--- config.mk ---
export PLATFORM = asap7
export DESIGN_NAME = msi_cache_array
export DESIGN_NICKNAME = d
export VERILOG_FILES = /design/src/rtl/msi_pkg.sv /design/src/rtl/msi_line.sv /design/src/rtl/msi_cache_array.sv
export SDC_FILE = /design/constraint.sdc
export NUM_CORES = 1
export LEC_CHECK = 0
export ABC_AREA = 1
export BUFFER_PORTS_ARGS = -buffer_cell BUFx4_ASAP7_75t_R
export CAP_MARGIN = 20
export CORE_ASPECT_RATIO = 0.9
export CORE_MARGIN = 1.2
export CORE_UTILIZATION = 30
export CORNER = TC
export CTS_CLUSTER_DIAMETER = 30
export DETAILED_ROUTE_END_ITERATION = 6
export SYNTH_ARGS = -nofsm -noshare
export SYNTH_HDL_FRONTEND = slang
export SYNTH_SLANG_ARGS = --single-unit
export TNS_END_PERCENT = 20
--- constraint.sdc ---
# times in ps, capacitances in fF
create_clock -name clock -period 440 [get_ports clock]
set_input_delay 44 -clock clock [delete_from_list [all_inputs] [get_ports clock]]
set_output_delay 44 -clock clock [all_outputs]
set_load 1 [all_outputs]
--- src/rtl/msi_pkg.sv ---
// Shared encodings for the MSI private cache: line states, bus ops, controller states.
package msi_pkg;

  typedef enum logic [1:0] {
    ST_I = 2'b00,
    ST_S = 2'b01,
    ST_M = 2'b10
  } line_state_t;

  localparam logic [1:0] OP_NONE   = 2'b00;
  localparam logic [1:0] OP_BUSRD  = 2'b01;
  localparam logic [1:0] OP_BUSRDX = 2'b10;
  localparam logic [1:0] OP_WB     = 2'b11;

  typedef enum logic [2:0] {
    IDLE      = 3'd0,
    COMPARE   = 3'd1,
    WRITEBACK = 3'd2,
    REQUEST   = 3'd3,
    WAIT_FILL = 3'd4
  } ctrl_state_t;

endpackage

--- src/rtl/msi_line.sv ---
// One cache line register: coherence state, tag and data word, reset to I/0/0.
module msi_line
  import msi_pkg::*;
#(
  parameter int TAG_W  = 3,
  parameter int DATA_W = 4
) (
  input  logic              clock,
  input  logic              reset,
  input  logic              we,
  input  line_state_t       next_state,
  input  logic [TAG_W-1:0]  next_tag,
  input  logic [DATA_W-1:0] next_data,
  output line_state_t       state,
  output logic [TAG_W-1:0]  tag,
  output logic [DATA_W-1:0] data
);

  always_ff @(posedge clock or posedge reset) begin
    if (reset) begin
      state <= ST_I;
      tag   <= '0;
      data  <= '0;
    end else if (we) begin
      state <= next_state;
      tag   <= next_tag;
      data  <= next_data;
    end
  end

endmodule

--- src/rtl/msi_cache_array.sv ---
// Direct-mapped MSI private cache: processor request controller plus always-on bus snooper.
//   state     | meaning
//   IDLE      | ready for a processor request
//   COMPARE   | tag/state lookup of the latched request
//   WRITEBACK | evicting a dirty victim (WriteBack on the bus)
//   REQUEST   | issuing BusRd / BusRdX for the missing line
//   WAIT_FILL | waiting for the bus fill, then installing the line
module msi_cache_array
  import msi_pkg::*;
#(
  parameter int LINES  = 4,
  parameter int ADDR_W = 5,
  parameter int DATA_W = 4
) (
  input  logic              clock,
  input  logic              reset,
  input  logic              cpu_req_valid,
  output logic              cpu_req_ready,
  input  logic              cpu_req_write,
  input  logic [ADDR_W-1:0] cpu_req_addr,
  input  logic [DATA_W-1:0] cpu_req_data,
  output logic              cpu_resp_valid,
  output logic              cpu_resp_hit,
  output logic [DATA_W-1:0] cpu_resp_data,
  output logic              bus_req_valid,
  input  logic              bus_req_ready,
  output logic [1:0]        bus_req_op,
  output logic [ADDR_W-1:0] bus_req_addr,
  output logic [DATA_W-1:0] bus_req_data,
  input  logic              bus_fill_valid,
  input  logic [DATA_W-1:0] bus_fill_data,
  input  logic              snoop_valid,
  input  logic [1:0]        snoop_op,
  input  logic [ADDR_W-1:0] snoop_addr,
  output logic              snoop_flush_valid,
  output logic [DATA_W-1:0] snoop_flush_data
);

  localparam int IDX_W = $clog2(LINES);
  localparam int TAG_W = ADDR_W - IDX_W;

  line_state_t       line_state [LINES];
  logic [TAG_W-1:0]  line_tag   [LINES];
  logic [DATA_W-1:0] line_data  [LINES];

  ctrl_state_t       state, state_next;
  logic              req_write;
  logic [ADDR_W-1:0] req_addr, vic_addr;
  logic [DATA_W-1:0] req_data, vic_data;

  logic [IDX_W-1:0]  req_idx, snoop_idx;
  logic [TAG_W-1:0]  req_tag, snoop_tag;
  line_state_t       cur_state;
  logic [TAG_W-1:0]  cur_tag;
  logic [DATA_W-1:0] cur_data;
  logic              cur_hit, cpu_hit_ok, snoop_hit, snoop_conflict;

  assign req_idx   = req_addr[IDX_W-1:0];
  assign req_tag   = req_addr[ADDR_W-1:IDX_W];
  assign snoop_idx = snoop_addr[IDX_W-1:0];
  assign snoop_tag = snoop_addr[ADDR_W-1:IDX_W];
  assign cur_state = line_state[req_idx];
  assign cur_tag   = line_tag[req_idx];
  assign cur_data  = line_data[req_idx];

  assign cur_hit        = (cur_state != ST_I) && (cur_tag == req_tag);
  assign cpu_hit_ok     = cur_hit && (!req_write || cur_state == ST_M);
  assign snoop_hit      = snoop_valid && (line_state[snoop_idx] != ST_I) &&
                          (line_tag[snoop_idx] == snoop_tag);
  // A snoop landing on the line under lookup forces a fresh compare next cycle.
  assign snoop_conflict = snoop_hit && (snoop_idx == req_idx);

  logic              ctrl_we;
  line_state_t       ctrl_st;
  logic [TAG_W-1:0]  ctrl_tag;
  logic [DATA_W-1:0] ctrl_data;

  always_comb begin
    ctrl_we   = 1'b0;
    ctrl_st   = cur_state;
    ctrl_tag  = cur_tag;
    ctrl_data = cur_data;
    case (state)
      COMPARE: if (!snoop_conflict && cpu_hit_ok && req_write) begin
        ctrl_we   = 1'b1;
        ctrl_st   = ST_M;
        ctrl_data = req_data;
      end
      WRITEBACK: if (bus_req_ready) begin
        ctrl_we = 1'b1;
        ctrl_st = ST_I;
      end
      WAIT_FILL: if (bus_fill_valid) begin
        ctrl_we   = 1'b1;
        ctrl_tag  = req_tag;
        ctrl_st   = req_write ? ST_M : ST_S;
        ctrl_data = req_write ? req_data : bus_fill_data;
      end
      default: ;
    endcase
  end

  logic        snoop_we, snoop_flush, snoop_drop;
  line_state_t snoop_st;

  always_comb begin
    snoop_we    = 1'b0;
    snoop_flush = 1'b0;
    snoop_st    = line_state[snoop_idx];
    if (snoop_hit) begin
      if (snoop_op == OP_BUSRD && line_state[snoop_idx] == ST_M) begin
        snoop_we    = 1'b1;
        snoop_flush = 1'b1;
        snoop_st    = ST_S;
      end else if (snoop_op == OP_BUSRDX) begin
        snoop_we    = 1'b1;
        snoop_flush = (line_state[snoop_idx] == ST_M);
        snoop_st    = ST_I;
      end
    end
  end

  // Controller updates to the same line win; the colliding snoop is dropped entirely.
  assign snoop_drop = ctrl_we && (req_idx == snoop_idx);

  for (genvar i = 0; i < LINES; i++) begin : g_line
    logic              we;
    line_state_t       nst;
    logic [TAG_W-1:0]  ntag;
    logic [DATA_W-1:0] ndata;

    always_comb begin
      we    = 1'b0;
      nst   = line_state[i];
      ntag  = line_tag[i];
      ndata = line_data[i];
      if (ctrl_we && req_idx == IDX_W'(i)) begin
        we    = 1'b1;
        nst   = ctrl_st;
        ntag  = ctrl_tag;
        ndata = ctrl_data;
      end else if (snoop_we && snoop_idx == IDX_W'(i)) begin
        we  = 1'b1;
        nst = snoop_st;
      end
    end

    msi_line #(.TAG_W(TAG_W), .DATA_W(DATA_W)) u_line (
      .clock(clock), .reset(reset), .we(we),
      .next_state(nst), .next_tag(ntag), .next_data(ndata),
      .state(line_state[i]), .tag(line_tag[i]), .data(line_data[i])
    );
  end

  always_ff @(posedge clock or posedge reset) begin
    if (reset) state <= IDLE;
    else       state <= state_next;
  end

  always_comb begin
    state_next = state;
    case (state)
      IDLE:      if (cpu_req_valid) state_next = COMPARE;
      COMPARE: begin
        if (snoop_conflict)                               state_next = COMPARE;
        else if (cpu_hit_ok)                              state_next = IDLE;
        else if (cur_state == ST_M && cur_tag != req_tag) state_next = WRITEBACK;
        else                                              state_next = REQUEST;
      end
      WRITEBACK: if (bus_req_ready)  state_next = REQUEST;
      REQUEST:   if (bus_req_ready)  state_next = WAIT_FILL;
      WAIT_FILL: if (bus_fill_valid) state_next = IDLE;
      default:   state_next = IDLE;
    endcase
  end

  always_comb begin
    cpu_req_ready = (state == IDLE);
    bus_req_valid = (state == WRITEBACK) || (state == REQUEST);
    bus_req_op    = OP_NONE;
    bus_req_addr  = '0;
    bus_req_data  = '0;
    if (state == WRITEBACK) begin
      bus_req_op   = OP_WB;
      bus_req_addr = vic_addr;
      bus_req_data = vic_data;
    end else if (state == REQUEST) begin
      bus_req_op   = req_write ? OP_BUSRDX : OP_BUSRD;
      bus_req_addr = req_addr;
    end
  end

  always_ff @(posedge clock or posedge reset) begin
    if (reset) begin
      req_write         <= 1'b0;
      req_addr          <= '0;
      req_data          <= '0;
      vic_addr          <= '0;
      vic_data          <= '0;
      cpu_resp_valid    <= 1'b0;
      cpu_resp_hit      <= 1'b0;
      cpu_resp_data     <= '0;
      snoop_flush_valid <= 1'b0;
      snoop_flush_data  <= '0;
    end else begin
      if (state == IDLE && cpu_req_valid) begin
        req_write <= cpu_req_write;
        req_addr  <= cpu_req_addr;
        req_data  <= cpu_req_data;
      end
      if (state == COMPARE) begin
        vic_addr <= {cur_tag, req_idx};
        vic_data <= cur_data;
      end
      cpu_resp_valid <= 1'b0;
      cpu_resp_hit   <= 1'b0;
      cpu_resp_data  <= '0;
      if (state == COMPARE && !snoop_conflict && cpu_hit_ok) begin
        cpu_resp_valid <= 1'b1;
        cpu_resp_hit   <= 1'b1;
        cpu_resp_data  <= req_write ? req_data : cur_data;
      end else if (state == WAIT_FILL && bus_fill_valid) begin
        cpu_resp_valid <= 1'b1;
        cpu_resp_data  <= req_write ? req_data : bus_fill_data;
      end
      snoop_flush_valid <= snoop_flush && !snoop_drop;
      snoop_flush_data  <= (snoop_flush && !snoop_drop) ? line_data[snoop_idx] : '0;
    end
  end

endmodule

# --- Word-level counts from Yosys, hierarchy flattened ---
# Index checks and enable logic that the tools add are counted.
totals:
  mem_bits_ro: 0
  ramBits: 0
  mem_count: 0
  latch_bits: 0
  register_bits: 69
  elab_cells: 174
  out_inout_bits: 24
classes:
  bitwise_logic: 2
  mul: 0
  shift: 0
  n_div: 0
  add_sub_neg: 0
  n_eq_ne: 23
  reduce_logical: 46
  n_mux: 78
  order_cmp: 2
ops:
  columns: ["cell", "count"]
  rows:
  - ["$mux W4", 12]
  - ["$mux W2", 23]
  - ["$mux W3", 10]
  - ["$logic_and A1 B1 Y1", 23]
  - ["$mux W1", 21]
  - ["$bmux W4 S2", 2]
  - ["$reduce_and A2 Y1", 8]
  - ["$pmux W3 S5", 1]
  - ["$eq A2 B2 Y1 const B", 7]
  - ["$bmux W3 S2", 2]
  - ["$reduce_bool A2 Y1", 6]
  - ["$mux W5", 2]
  - ["$bmux W2 S2", 2]
  - ["$ne A2 B2 Y1 const B", 4]
  - ["$pmux W4 S2", 1]
  - ["$eq A2 B1 Y1 const B", 3]
  - ["$eq A3 B2 Y1 const B", 2]
  - ["$eq A3 B3 Y1", 2]
  - ["$ge A3 B3 Y1 const B", 2]
  - ["$not A2 Y3", 2]
  - ["$pmux W2 S3", 1]
  - ["$eq A2 B2 Y1", 2]
  - ["$logic_not A2 Y1", 2]
  - ["$reduce_and A4 Y1", 1]
  - ["other kinds (7)", 10]

# --- Longest topological paths before layout ---
# Gate-level depths: netlist (run 1).
depth:
  word_depth: 17
  ltp_mapped: 16
  ltp_nobuf: 13

# --- Hierarchy ---
# A second synthesis (run 1) with hierarchy kept.
hier_totals:
  cells_unflattened: 662
  area_unflattened_um2: 82.975
modules_own_cells:
  columns: ["module", "area_each_um2", "cells_each", "instances"]
  rows:
  - ["msi_cache_array", 57.722, 502, 1]
  - ["msi_line", 6.313, 40, 4]

# --- Least setup slack after synthesis (run 1) ---
# Ideal clock, no wire load.
synth_timing:
  kind: "reg-to-reg"
  start: "register req_addr[0]"
  end: "register g_line[2].u_line.tag[0]"
  path_slack_ps: 47.8
  stages_incl_launch_ff: 15
  n_path_buf: 3
  required_time_ps: 412.4
  setup_time_ps: 27.6
  arrival_ps: 364.6
  path_cell_list: "DFFASRHQNx1 INVx2 NOR2x1 BUFx4f AOI22x1 NAND3x1 NAND2x1 NOR2x1 NAND3x2 OAI21x1 BUFx6f NAND2x2 BUFx12f NAND2x2 OAI21x1"
synth_via:
  elab_chain_cells: 14
synth_rtl:
  columns: ["element", "line", "source"]
  rows:
  - ["start, declared", "msi_cache_array.sv:48", "logic [ADDR_W-1:0] req_addr, vic_addr;"]
  - ["start signal, assigned", "msi_cache_array.sv:208", "req_addr <= cpu_req_addr;"]
  - ["$not A2 Y3 (not written as such)", "msi_cache_array.sv:62, msi_cache_array.sv:63", null]
  - ["$bmux W3 S2 / $bmux W2 S2 (equally long branches)", "msi_cache_array.sv:63, msi_cache_array.sv:62", null]
  - ["$mux W3 (not written as such) / $mux W2 (equally long branches) (2 in a row)", "msi_cache_array.sv:63, msi_cache_array.sv:62", null]
  - ["$eq A3 B3 Y1, or another cell as far along", "msi_cache_array.sv:66", "assign cur_hit = (cur_state != ST_I) && (cur_tag == req_tag);"]
  - ["$logic_and A1 B1 Y1 / $logic_or A1 B1 Y1 (equally long branches)", "msi_cache_array.sv:66, msi_cache_array.sv:67", null]
  - ["$logic_and A1 B1 Y1", "msi_cache_array.sv:67", "assign cpu_hit_ok = cur_hit && (!req_write || cur_state == ST_M);"]
  - ["$logic_and A1 B1 Y1 (2 in a row)", "msi_cache_array.sv:84", "COMPARE: if (!snoop_conflict && cpu_hit_ok && req_write) begin"]
  - ["$mux W1", "msi_cache_array.sv:84", null]
  - ["$pmux W1 S3", "msi_cache_array.sv:83", "case (state)"]
  - ["$logic_and A1 B1 Y1", "msi_cache_array.sv:137", "if (ctrl_we && req_idx == IDX_W'(i)) begin"]
  - ["$mux W1", "msi_cache_array.sv:137", null]
  - ["$reduce_and A2 Y1 (no source line)", null, null]
  - ["end signal, assigned", "msi_line.sv:26", "tag <= next_tag;"]
  - ["end, declared", "msi_line.sv:15", "output logic [TAG_W-1:0] tag,"]
# Several ways; a longest one is shown, not always the timed one. The select of a mux whose other input is x is not followed.
# A chain may end at the register's enable or synchronous reset.

# --- Worst setup path in the final report (run 1) ---
layout_timing:
  start: "register req_addr[0]"
  end: "register snoop_flush_data[1]"
layout_via:
  elab_chain_cells: 15
layout_rtl:
  columns: ["element", "line", "source"]
  rows:
  - ["$not A2 Y3 (not written as such)", "msi_cache_array.sv:62, msi_cache_array.sv:63", null]
  - ["$bmux W3 S2 / $bmux W2 S2 (equally long branches)", "msi_cache_array.sv:63, msi_cache_array.sv:62", null]
  - ["$mux W3 (not written as such) / $mux W2 (equally long branches) (2 in a row)", "msi_cache_array.sv:63, msi_cache_array.sv:62", null]
  - ["$eq A3 B3 Y1, or another cell as far along", "msi_cache_array.sv:66", null]
  - ["$logic_and A1 B1 Y1 / $logic_or A1 B1 Y1 (equally long branches)", "msi_cache_array.sv:66, msi_cache_array.sv:67", null]
  - ["$logic_and A1 B1 Y1", "msi_cache_array.sv:67", null]
  - ["$logic_and A1 B1 Y1 (2 in a row)", "msi_cache_array.sv:84", null]
  - ["$mux W1", "msi_cache_array.sv:84", null]
  - ["$pmux W1 S3", "msi_cache_array.sv:83", null]
  - ["$logic_and A1 B1 Y1 (*)", "msi_cache_array.sv:124", "assign snoop_drop = ctrl_we && (req_idx == snoop_idx);"]
  - ["$logic_not A1 Y1 (*)", "msi_cache_array.sv:227", "snoop_flush_data <= (snoop_flush && !snoop_drop) ? line_data[snoop_idx] : '0;"]
  - ["$logic_and A1 B1 Y1 (*)", "msi_cache_array.sv:227", null]
  - ["$mux W4 (*)", "msi_cache_array.sv:227", null]
  - ["end signal, assigned", "msi_cache_array.sv:227", null]
  - ["end, declared", "msi_cache_array.sv:36", "output logic [DATA_W-1:0] snoop_flush_data"]
# Mark *: on every way between the ends. The rest lies on a longest branch, timed or not. The select of a mux whose other input is x is not followed.

==> results of run 1 <==
[cell usage in the layout, fill, tap and decap left out, drive strengths merged]
cell type	Yosys	layout
NAND2	97	97
INV	92	94
BUF	24	82
DFFASRHQN	69	69
TIEHI	1	69
NOR2	65	65
OAI21	62	62
AO21	40	40
AOI21	19	19
AND3	19	19
NAND3	18	18
AO22	14	14
XOR2	7	7
OA21	6	6
AOI22	5	5
AO32	5	5
AOI221	4	4
AND2	3	3
AO221	3	3
OAI22	2	2
XNOR2	2	2
OR4	2	2
OR3	2	2
NOR3	1	1
OA211	1	1
[per-layer routing]
layer | up-vias | GRT usage, %
M1 | 2001 | -
M2 | 2918 | 14.82
M3 | 229 | 11.53
M4 | 45 | 1.597
M5 | 0 | 1.504
M6 | 0 | 0
M7 | - | 0
[power breakdown]
| part | internal, mW | leakage [nW] | switching, mW | total, mW |
|---|---|---|---|---|
| combinational | 0.220 | 50.3 | 0.358 | 0.578 |
| clock | 0.0747 | 2.39 | 0.0665 | 0.141 |
| sequential | 0.228 | 10.5 | 0.0552 | 0.283 |
[cell usage after synthesis (2+ instances only)]
master and instances:
NOR2x1 62, BUFx4f 3, XNOR2x2 2, BUFx3 2
BUFx2 9, NAND3x1 17, OAI21x1 62, INVx2 2
AOI21x1 19, AND2x2 3, AND3x1 19, AO32x1 5
AOI22x1 5, AO221x1 3, AO22x1 14, BUFx6f 4
INVx1 88, XOR2x2 6, NAND2x2 13, OAI22x1 2
DFFASRHQNx1 69, NOR2x2 3, OR3x1 2, BUFx12f 6
OR4x1 2, OA21x2 6, AO21x1 40, NAND2x1 84
AOI221x1 4
[state kept, by name (all words and copies together), names as in the netlist]
name	flops
cpu_resp_data	4
cpu_resp_hit	1
cpu_resp_valid	1
g_line.u_line.data	16
g_line.u_line.state	8
g_line.u_line.tag	12
req_addr	5
req_data	4
req_write	1
snoop_flush_data	4
snoop_flush_valid	1
state	3
vic_addr	5
vic_data	4
[what timing repair did]
item                       in CTS  in global routing
setup endpoints to repair       0                  5
hold buffers                    0                  0
gates resized for setup         0                  1
[stage by stage]
stage | setup slack (ps) | cell area, sq um | power, mW
final | 15.05 | 85.66 | 1.002
after global routing | 3.767 | 85.66 | 1.045
after CTS | 10.96 | 85.63 | 1.006
after detailed placement | 8.485 | 83.73 | 0.8658
after global placement | 12.38 | 83.73 | 0.8652
after floorplan | 47.84 | 77.11 | 0.7810
[cell type report]
cell class	count	area, sq um	share of cell area, %
clock buffers	14	1.750	2.043
clock inverters	2	0.1458	0.1702
inverters	92	4.199	4.902
multi-input cells	377	40.42	47.18
flip-flops and latches	69	26.16	30.54
well taps	108	3.149	3.677
tie cells	69	3.018	3.523
repair buffers	68	6.823	7.966
[path summary, 6_finish.rpt]
| path | depth (start not counted) | end | from |
|---|---|---|---|
| setup / recovery | 12 | snoop_flush_data[1]$_DFF_PP0_ | req_addr[0]$_DFFE_PP0P_ |
| hold / removal | 2 | req_data[1]$_DFFE_PP0P_ | cpu_req_data[1] |
| setup reg to reg | 12 | snoop_flush_data[1]$_DFF_PP0_ | req_addr[0]$_DFFE_PP0P_ |
| hold reg to reg | 1 | vic_data[0]$_DFFE_PP0P_ | vic_data[0]$_DFFE_PP0P_ |
| max in group asynchronous | 3 | g_line[1].u_line.tag[1]$_DFFE_PP0P_ | reset |
| min in group asynchronous | 3 | g_line[1].u_line.data[0]$_DFFE_PP0P_ | reset |
[kinds of logic (layout without fill, tap and decap cells)]
| logic type | count (synthesis) | in the layout | share of synthesized area [%] |
|---|---|---|---|
| buffers and inverters | 116 | 176 | 10.15 |
| xor gates and xnor gates | 9 | 9 | 1.967 |
| other | 1 | 69 | 0.05900 |
| AOI/OAI and AO/OA | 161 | 161 | 24.78 |
| and+or+nand+nor | 207 | 207 | 27.77 |
| DFF | 69 | 69 | 35.28 |
[critical path, cell delays in order (launching register included)]
cell and delay (ps):
DFFASRHQNx1 70, BUFx6f 32, NOR2x2 15, INVx1 21
OAI22x1 27, OAI21x1 16, NAND2x1 18, NOR2x1 22
NAND3x2 33, OAI21x1 40, BUFx4f 48, AO21x1 44
NOR2x1 15
==> metrics.txt, run 1 <==
Die Wd=18.97 um; CP startpoint kind=flop; DR WL M3=756 um; largest area contributor in the netlist=DFFASRHQNx1; share of cells above drive strength 1=17.95%; GR Overflow Total=0; Final period util=96.58%; Pwr Density=11700 nW/um^2; Clock Path Buffers=2; post-route insts no fill=799; fin. max-slew vios=0; CTS tree=built; Ys Warns=1; Fmax=2.353 GHz; post-synthesis sequential area ratio=35.28%; register bit total from synthesis=69; row count=54; DIE HEIGHT=17.31 um; # IOs=51; Final ANT Viol Nets=0; R2R Setup Slk=15 ps; vias in the first global route=4802; Mapped Cells=563; Min Clock Period, post-route=425.0 ps; skew final=4.521 ps; area grow syn2layout=15.54%; gp weighted congestion=0.5575; CP Class=reg -> reg; share of the synthesized area in the top cell type=35.28%; Syn Area/Cell=0.1317 sq um; WL M2=690 um; routed len/inst=2.000 um; sum of routed wire length over all layers=1.598 mm; die area=328.4 sq um; setup violators final=0; WHS=5.774 ps; Hold Vio Cnt, Final=0; M4 wire len=105 um; Post-DP HPWL=1.276 mm; VDD IR max=4757 uV; Avg Vias per Cell=6.499; # port buffers=50; fill cell count=1242; top routing layer used=M5; P_leak=63.17 nW; final setup TNS=0 ps; Synth Flop Type=DFFASRHQNx1; RSZ-0062 raised after global routing=false; DRT Pass-1 Iters=3; ANT cells=0; Async SR Flop Fraction=100.0%; Clock Root Buffer=BUFx4; final core utilization=35.55%; Core ar.=240.9 sq um; via count=5193; placed cells=783; Syn Std Cell Area=74.14 sq um; Sink Count=69; initial detailed-routing violation count=55; status=completed; starting density of the core=30.77%; first-pass GRT wire length=2.507 mm; CP max FO=16; NumNets Final=713; setup bufs post-CTS=0; htree depth=3; worst path arrival time=472 ps; TritonCTS Buffers=9; worst skew pair latency=65 ps; CP Capture Type=flop; # DRC=0; slew margin rel.=31.64%; total of max-cap violations=0; Area contributors post-synth=DFFASRHQNx1 35%, NAND2x1 9.9%, OAI21x1 9.8%; clock transition at the registers of the reported paths=24 ps; Req. time, crit path=487 ps; largest net degree at the start of global routing=70; GRT Overall Usage=6.025%; pin slew with the least headroom to its limit=218.7 ps; worst hold-check path type=in -> reg; Synth cell types=36
(Power assumes the default switching activity.)
==> run 2: changes to the inputs <==
Settings changed: CORE_MARGIN 1.2 to 1.5.
==> run 2 against run 1 <==
Effect of this change: clock power hardly changed; count of clock-buffer cells in the layout is 3 lower; critical path depth stayed put; critical path type unchanged; largest cell class unchanged; highest routed layer unchanged; critical endpoint is now g_line[2].u_line.data[0]$_DFFE_PP0P_; combinational power hardly changed; first-iteration DRC count is 62% higher; largest power group unchanged.
==> metrics.txt, run 2 (synthesis gave the netlist of run 1 again) <==
status=completed; Final period util=95.88%; worst path arrival time=478 ps; Critical path origin=req_addr[0]$_DFFE_PP0P_; Post-DP HPWL=1.289 mm; area grow syn2layout=15.71%; # DRC=0; M4 wire len=114 um; RSZ-0062 raised after global routing=false; Crit-path slowest cell=DFFASRHQNx1; NumNets Final=717; CP startpoint kind=flop; Hold Vio Cnt, Final=0; clock group share of total power=13.8%; Int Pwr=508.2 uW; slew margin rel.=54.89%; share of cells above drive strength 1=18.42%; clock transition at the registers of the reported paths=26 ps; Sequential Power Share=28.5%; htree depth=3; Clock Path Buffers=2; switch share=49.00%; Worst R2R Path Depth=12; CP Capture Type=flop; Reg with most FFs=g_line.u_line.data; skew final=5.075 ps; Pwr Density=11620 nW/um^2; first-pass GRT wire length=2.532 mm; Die Wd=19.57 um; CP max FO=14; setup violators final=0; TritonCTS Buffers=9; max incr delay on CP=67 ps; initial detailed-routing violation count=89; FF-to-FF Start=req_addr[0]$_DFFE_PP0P_; GRT Overall Usage=5.679%; largest net degree at the start of global routing=42; Min Clock Period, post-route=421.9 ps; most common cell after layout, fill and taps aside=INVx1; Comb pwr share=57.7%; vias in the first global route=4819; Clock Root Buffer=BUFx4; most frequent cells in the layout=87 x INVx1, 84 x NAND2x1, 69 x DFFASRHQNx1, 69 x TIEHIx1; ANT cells=0; die area=350.6 sq um; Req. time, crit path=497 ps; final core utilization=35.61%; sum of routed wire length over all layers=1.606 mm; row count=54; DRT Pass-1 Iters=3; # port buffers=50; routed len/inst=2.000 um; Total Power=996.7 uW; Final ANT Viol Nets=0; VDD IR max=5115 uV; starting density of the core=30.77%; DIE HEIGHT=17.91 um; final setup TNS=0 ps; Avg Vias per Cell=6.506; CTS tree=built; Psw=488.4 uW; total of max-cap violations=0; via count=5224; CP Class=reg -> reg; Core ar.=240.9 sq um; WL M2=670 um; GR Overflow Total=0; DR WL M3=771 um; biggest regs=g_line.u_line.data: 16 flops, g_line.u_line.tag: 12 flops, g_line.u_line.state: 8 flops; Fmax=2.371 GHz; # IOs=51; cell breakdown of the critical path=BUFx3, NOR2x2, BUFx3, AOI22x1, NAND2x1, AOI21x1, NOR2x1, NAND3x2, OAI21x1, NAND2x2, NAND2x1, OAI21x1; worst hold-check path type=in -> async; Sink Count=69; max reg flops=16; P_leak=63.13 nW; fin. max-slew vios=0; gp weighted congestion=0.5525; pin slew with the least headroom to its limit=144.4 ps; worst skew pair latency=66 ps
-- run 2: cell count changes in the layout (fill, tap and decap cells not counted), sizes merged --
cell	previous run	this run
INV	94	97
BUF	82	83
-- run 2: path summary, 6_finish.rpt --
kind                                                        endpoint  slack, ps
worst max register to register  g_line[2].u_line.data[0]$_DFFE_PP0P_         18
worst max-delay path            g_line[2].u_line.data[0]$_DFFE_PP0P_         18
max in group asynchronous        g_line[3].u_line.tag[0]$_DFFE_PP0P_        306
worst min-delay path                      cpu_resp_data[1]$_DFF_PP0_          5
min in group clock                              state[0]$_DFFE_PP0P_         13
worst min register to register               vic_data[0]$_DFFE_PP0P_         58
-- run 2: metal layers --
layer	part of all wire, %	global-route usage (%)
M6	0	0
M7	0	0
M2	42	13.68
M3	48	10.91
M5	3.1	1.398
M4	7.1	1.757
-- run 2: worst max-delay path, delay by kind of cell, from the launching register on --
kind,cells,cell delay (ps)
AND/OR/NAND/NOR,6,172
AO/OA/AOI/OAI,4,95
buffers and inverters,2,72
flip-flops,1,67
-- run 2: metrics by stage --
stage	area (sq um)	hold slack, ps	instances	worst slack (ps)
after floorplan	77.11	54.67	631	47.84
after global placement	83.62	59.11	783	16.85
after detailed placement	83.62	59.49	783	10.11
after CTS	85.44	1.009	799	5.962
after global routing	85.79	4.571	803	0.6499
final	85.79	4.744	803	18.15
-- run 2: final cells by class --
| type | instances | area (sq um) |
|---|---|---|
| clock buffer | 11 | 1.327 |
| clock inverter | 5 | 0.4957 |
| fill | 1220 | 155.1 |
| inverter | 92 | 4.199 |
| multi-input combinational | 377 | 40.42 |
| sequential | 69 | 26.16 |
| tap | 108 | 3.149 |
| tie | 69 | 3.018 |
| timing repair buffer | 72 | 7.028 |
-- run 2: timing repair --
item	4_1_cts	5_1_grt
setup buffers	0	0
setup endpoints to repair	0	5
endpoints found under the hold margin	0	4
hold buffers	0	4
gates resized for setup	0	3
-- run 2: power by group through the flow --
stage | registers, mW | clock network [mW] | logic, mW
3_3_place_gp | 0.289 | 0 | 0.572
4_1_cts | 0.284 | 0.142 | 0.575
6_report | 0.284 | 0.138 | 0.575
2_1_floorplan | 0.279 | 0 | 0.503
3_5_place_dp | 0.289 | 0 | 0.573
5_1_grt | 0.288 | 0.148 | 0.605
==> run 3: changes to the inputs <==
Settings changed: SKIP_LAST_GASP set to 1.
Clock period 440 ps to 540 ps, I/O delays scaled along.
==> run 3 against run 2 <==
Effect of this change: flip-flop and latch count unchanged; sequential share of layout area up 0.26 points; final cell count down 1.4%; die area unchanged; design area down 0.85%; clock skew down 0.65 ps; via count down 1.1%; fmax down 8.1%; critical path type unchanged; critical endpoint unchanged.
==> metrics.txt, run 3 (synthesis gave the netlist of run 1 again) <==
status=completed; gp weighted congestion=0.5538; via count=5164; Final period util=85.00%; die area=350.6 sq um; Crit-path slowest cell=NAND2x2; cell breakdown of the critical path=BUFx3, AND2x2, AOI22x1, NAND2x1, AOI21x1, NOR2x1, NAND3x2, OAI21x1, NAND2x2, NAND2x1, OAI21x1; R2R Setup Slk=81 ps; TritonCTS Buffers=9; max incr delay on CP=72 ps; initial detailed-routing violation count=109; dpl cell area=83.00 sq um; Worst R2R Path Depth=11; setup bufs post-CTS=0; grt M2 use=13.15%; Avg Vias per Cell=6.520; GRT busiest layer=M2; CP max FO=14; share of cells above drive strength 1=17.11%; total of max-cap violations=0; NumNets Final=706; Die Wd=19.57 um; sum of routed wire length over all layers=1.601 mm; VDD IR max=3174 uV; final setup TNS=0 ps; fill cell count=1219; fin. max-slew vios=0; Pwr Density=9567 nW/um^2; skew final=4.426 ps; Sink Count=69; setup violators final=0; cell family with most CP delay=simple AND/OR/NAND/NOR gates; reg-to-reg endpoint=g_line[2].u_line.data[0]$_DFFE_PP0P_; DRT Pass-1 Iters=4; pin slew with the least headroom to its limit=147.9 ps; Place WS=79.91 ps; Hold Vio Cnt, Final=0; GRT Overall Usage=5.605%; GR Util M3=10.89%; htree depth=3; Clock Path Buffers=2; worst hold-check path type=in -> async; FF-to-FF Start=req_addr[0]$_DFFE_PP0P_; Fmax=2.179 GHz; GR Overflow Total=0; # DRC=0; # port buffers=50; CP Class=reg -> reg; post-route cell area=85.06 sq um; clock transition at the registers of the reported paths=22 ps; # IOs=51; area grow syn2layout=14.73%; worst path arrival time=503 ps; worst skew pair latency=65 ps; biggest regs=g_line.u_line.data: 16 flops, g_line.u_line.tag: 12 flops, g_line.u_line.state: 8 flops; Post-DP HPWL=1.275 mm; routed len/inst=2.021 um; Reg with most FFs=g_line.u_line.data; Final ANT Viol Nets=0; slew margin rel.=53.77%; first-pass GRT wire length=2.489 mm; max reg flops=16; row count=54; fin worst setup slack=80.98 ps; Clock Root Buffer=BUFx4; Core ar.=240.9 sq um; largest net degree at the start of global routing=42; Min Clock Period, post-route=459.0 ps; M4 Usage GRT=1.669%; vias in the first global route=4756; hold buffers post-CTS=0; CP Capture Type=flop; RSZ-0062 raised after global routing=false; most common cell after layout, fill and taps aside=INVx1; Req. time, crit path=584 ps; most frequent cells in the layout=87 x INVx1, 84 x NAND2x1, 69 x DFFASRHQNx1, 69 x TIEHIx1; starting density of the core=30.77%; post_cts resized=0; CTS tree=built; P_leak=62.16 nW; WP buf/inv=1; CP startpoint kind=flop; DIE HEIGHT=17.91 um; ANT cells=0
run 3: changes by cell type in the layout (fill, tap and decap cells not counted):
cell | before | now
BUFx10 | 2 | 4
BUFx2 | 4 | 1
BUFx3 | 17 | 11
BUFx6f | 1 | 0
BUFx8 | 0 | 1
INVx5 | 4 | 1
INVx6 | 2 | 1
run 3: where the power goes:
part           switching, mW  internal, mW
Combinational          0.288         0.170
Sequential            0.0460         0.186
Clock                 0.0544        0.0694
run 3: worst register-to-register path, delay by kind of cell (launching register included):
kind | cells | stage delay, ps
flip-flops | 1 | 67
buffers and inverters | 1 | 38
AND/OR/NAND/NOR | 6 | 234
AO/OA/AOI/OAI | 4 | 101
run 3: cell type report:
cell class                      instances  area (sq um)  area share [%]
Clock inverter                          1       0.07290         0.08570
Inverter                               92         4.199           4.937
Tap cell                              108         3.149           3.702
Timing Repair Buffer                   61         6.065           7.131
Multi-Input combinational cell        377         40.42           47.51
Sequential cell                        69         26.16           30.75
Clock buffer                           15         1.983           2.331
Tie cell                               69         3.018           3.548
run 3: routing by layer:
metal  wire, um  vias to the layer above  share of wire (%)
M5           58                        0                3.6
M4           98                       49                6.1
M2          664                     2923                 41
M6            0                        0                  0
M7            0                        -                  0
M3          778                      206                 49
M1            -                     1986                  -
run 3: metrics by stage:
| stage | util, % | cells | power [mW] | hold slack (ps) |
|---|---|---|---|---|
| floorplan | - | 631 | 0.6364 | 57.01 |
| global placement | 34.45 | 776 | 0.6941 | 58.37 |
| detailed placement | 34.45 | 776 | 0.6943 | 59.06 |
| CTS | 35.31 | 792 | 0.8171 | 14.91 |
| global route | 35.31 | 792 | 0.8481 | 12.79 |
| finish | 35.31 | 792 | 0.8138 | 17.82 |
run 3: worst max-delay path by stage:
stage,startpoint,to,slack [ps],depth (start not counted)
detailed placement,snoop_addr[0],g_line[2].u_line.data[3]$_DFFE_PP0P_,80,13
global route,req_addr[0]$_DFFE_PP0P_,g_line[2].u_line.data[0]$_DFFE_PP0P_,62,11
floorplan,req_addr[0]$_DFFE_PP0P_,g_line[2].u_line.tag[0]$_DFFE_PP0P_,148,14
global placement,snoop_addr[0],g_line[2].u_line.data[1]$_DFFE_PP0P_,84,13
CTS,req_addr[0]$_DFFE_PP0P_,g_line[2].u_line.data[3]$_DFFE_PP0P_,83,11
finish,req_addr[0]$_DFFE_PP0P_,g_line[2].u_line.data[0]$_DFFE_PP0P_,81,11
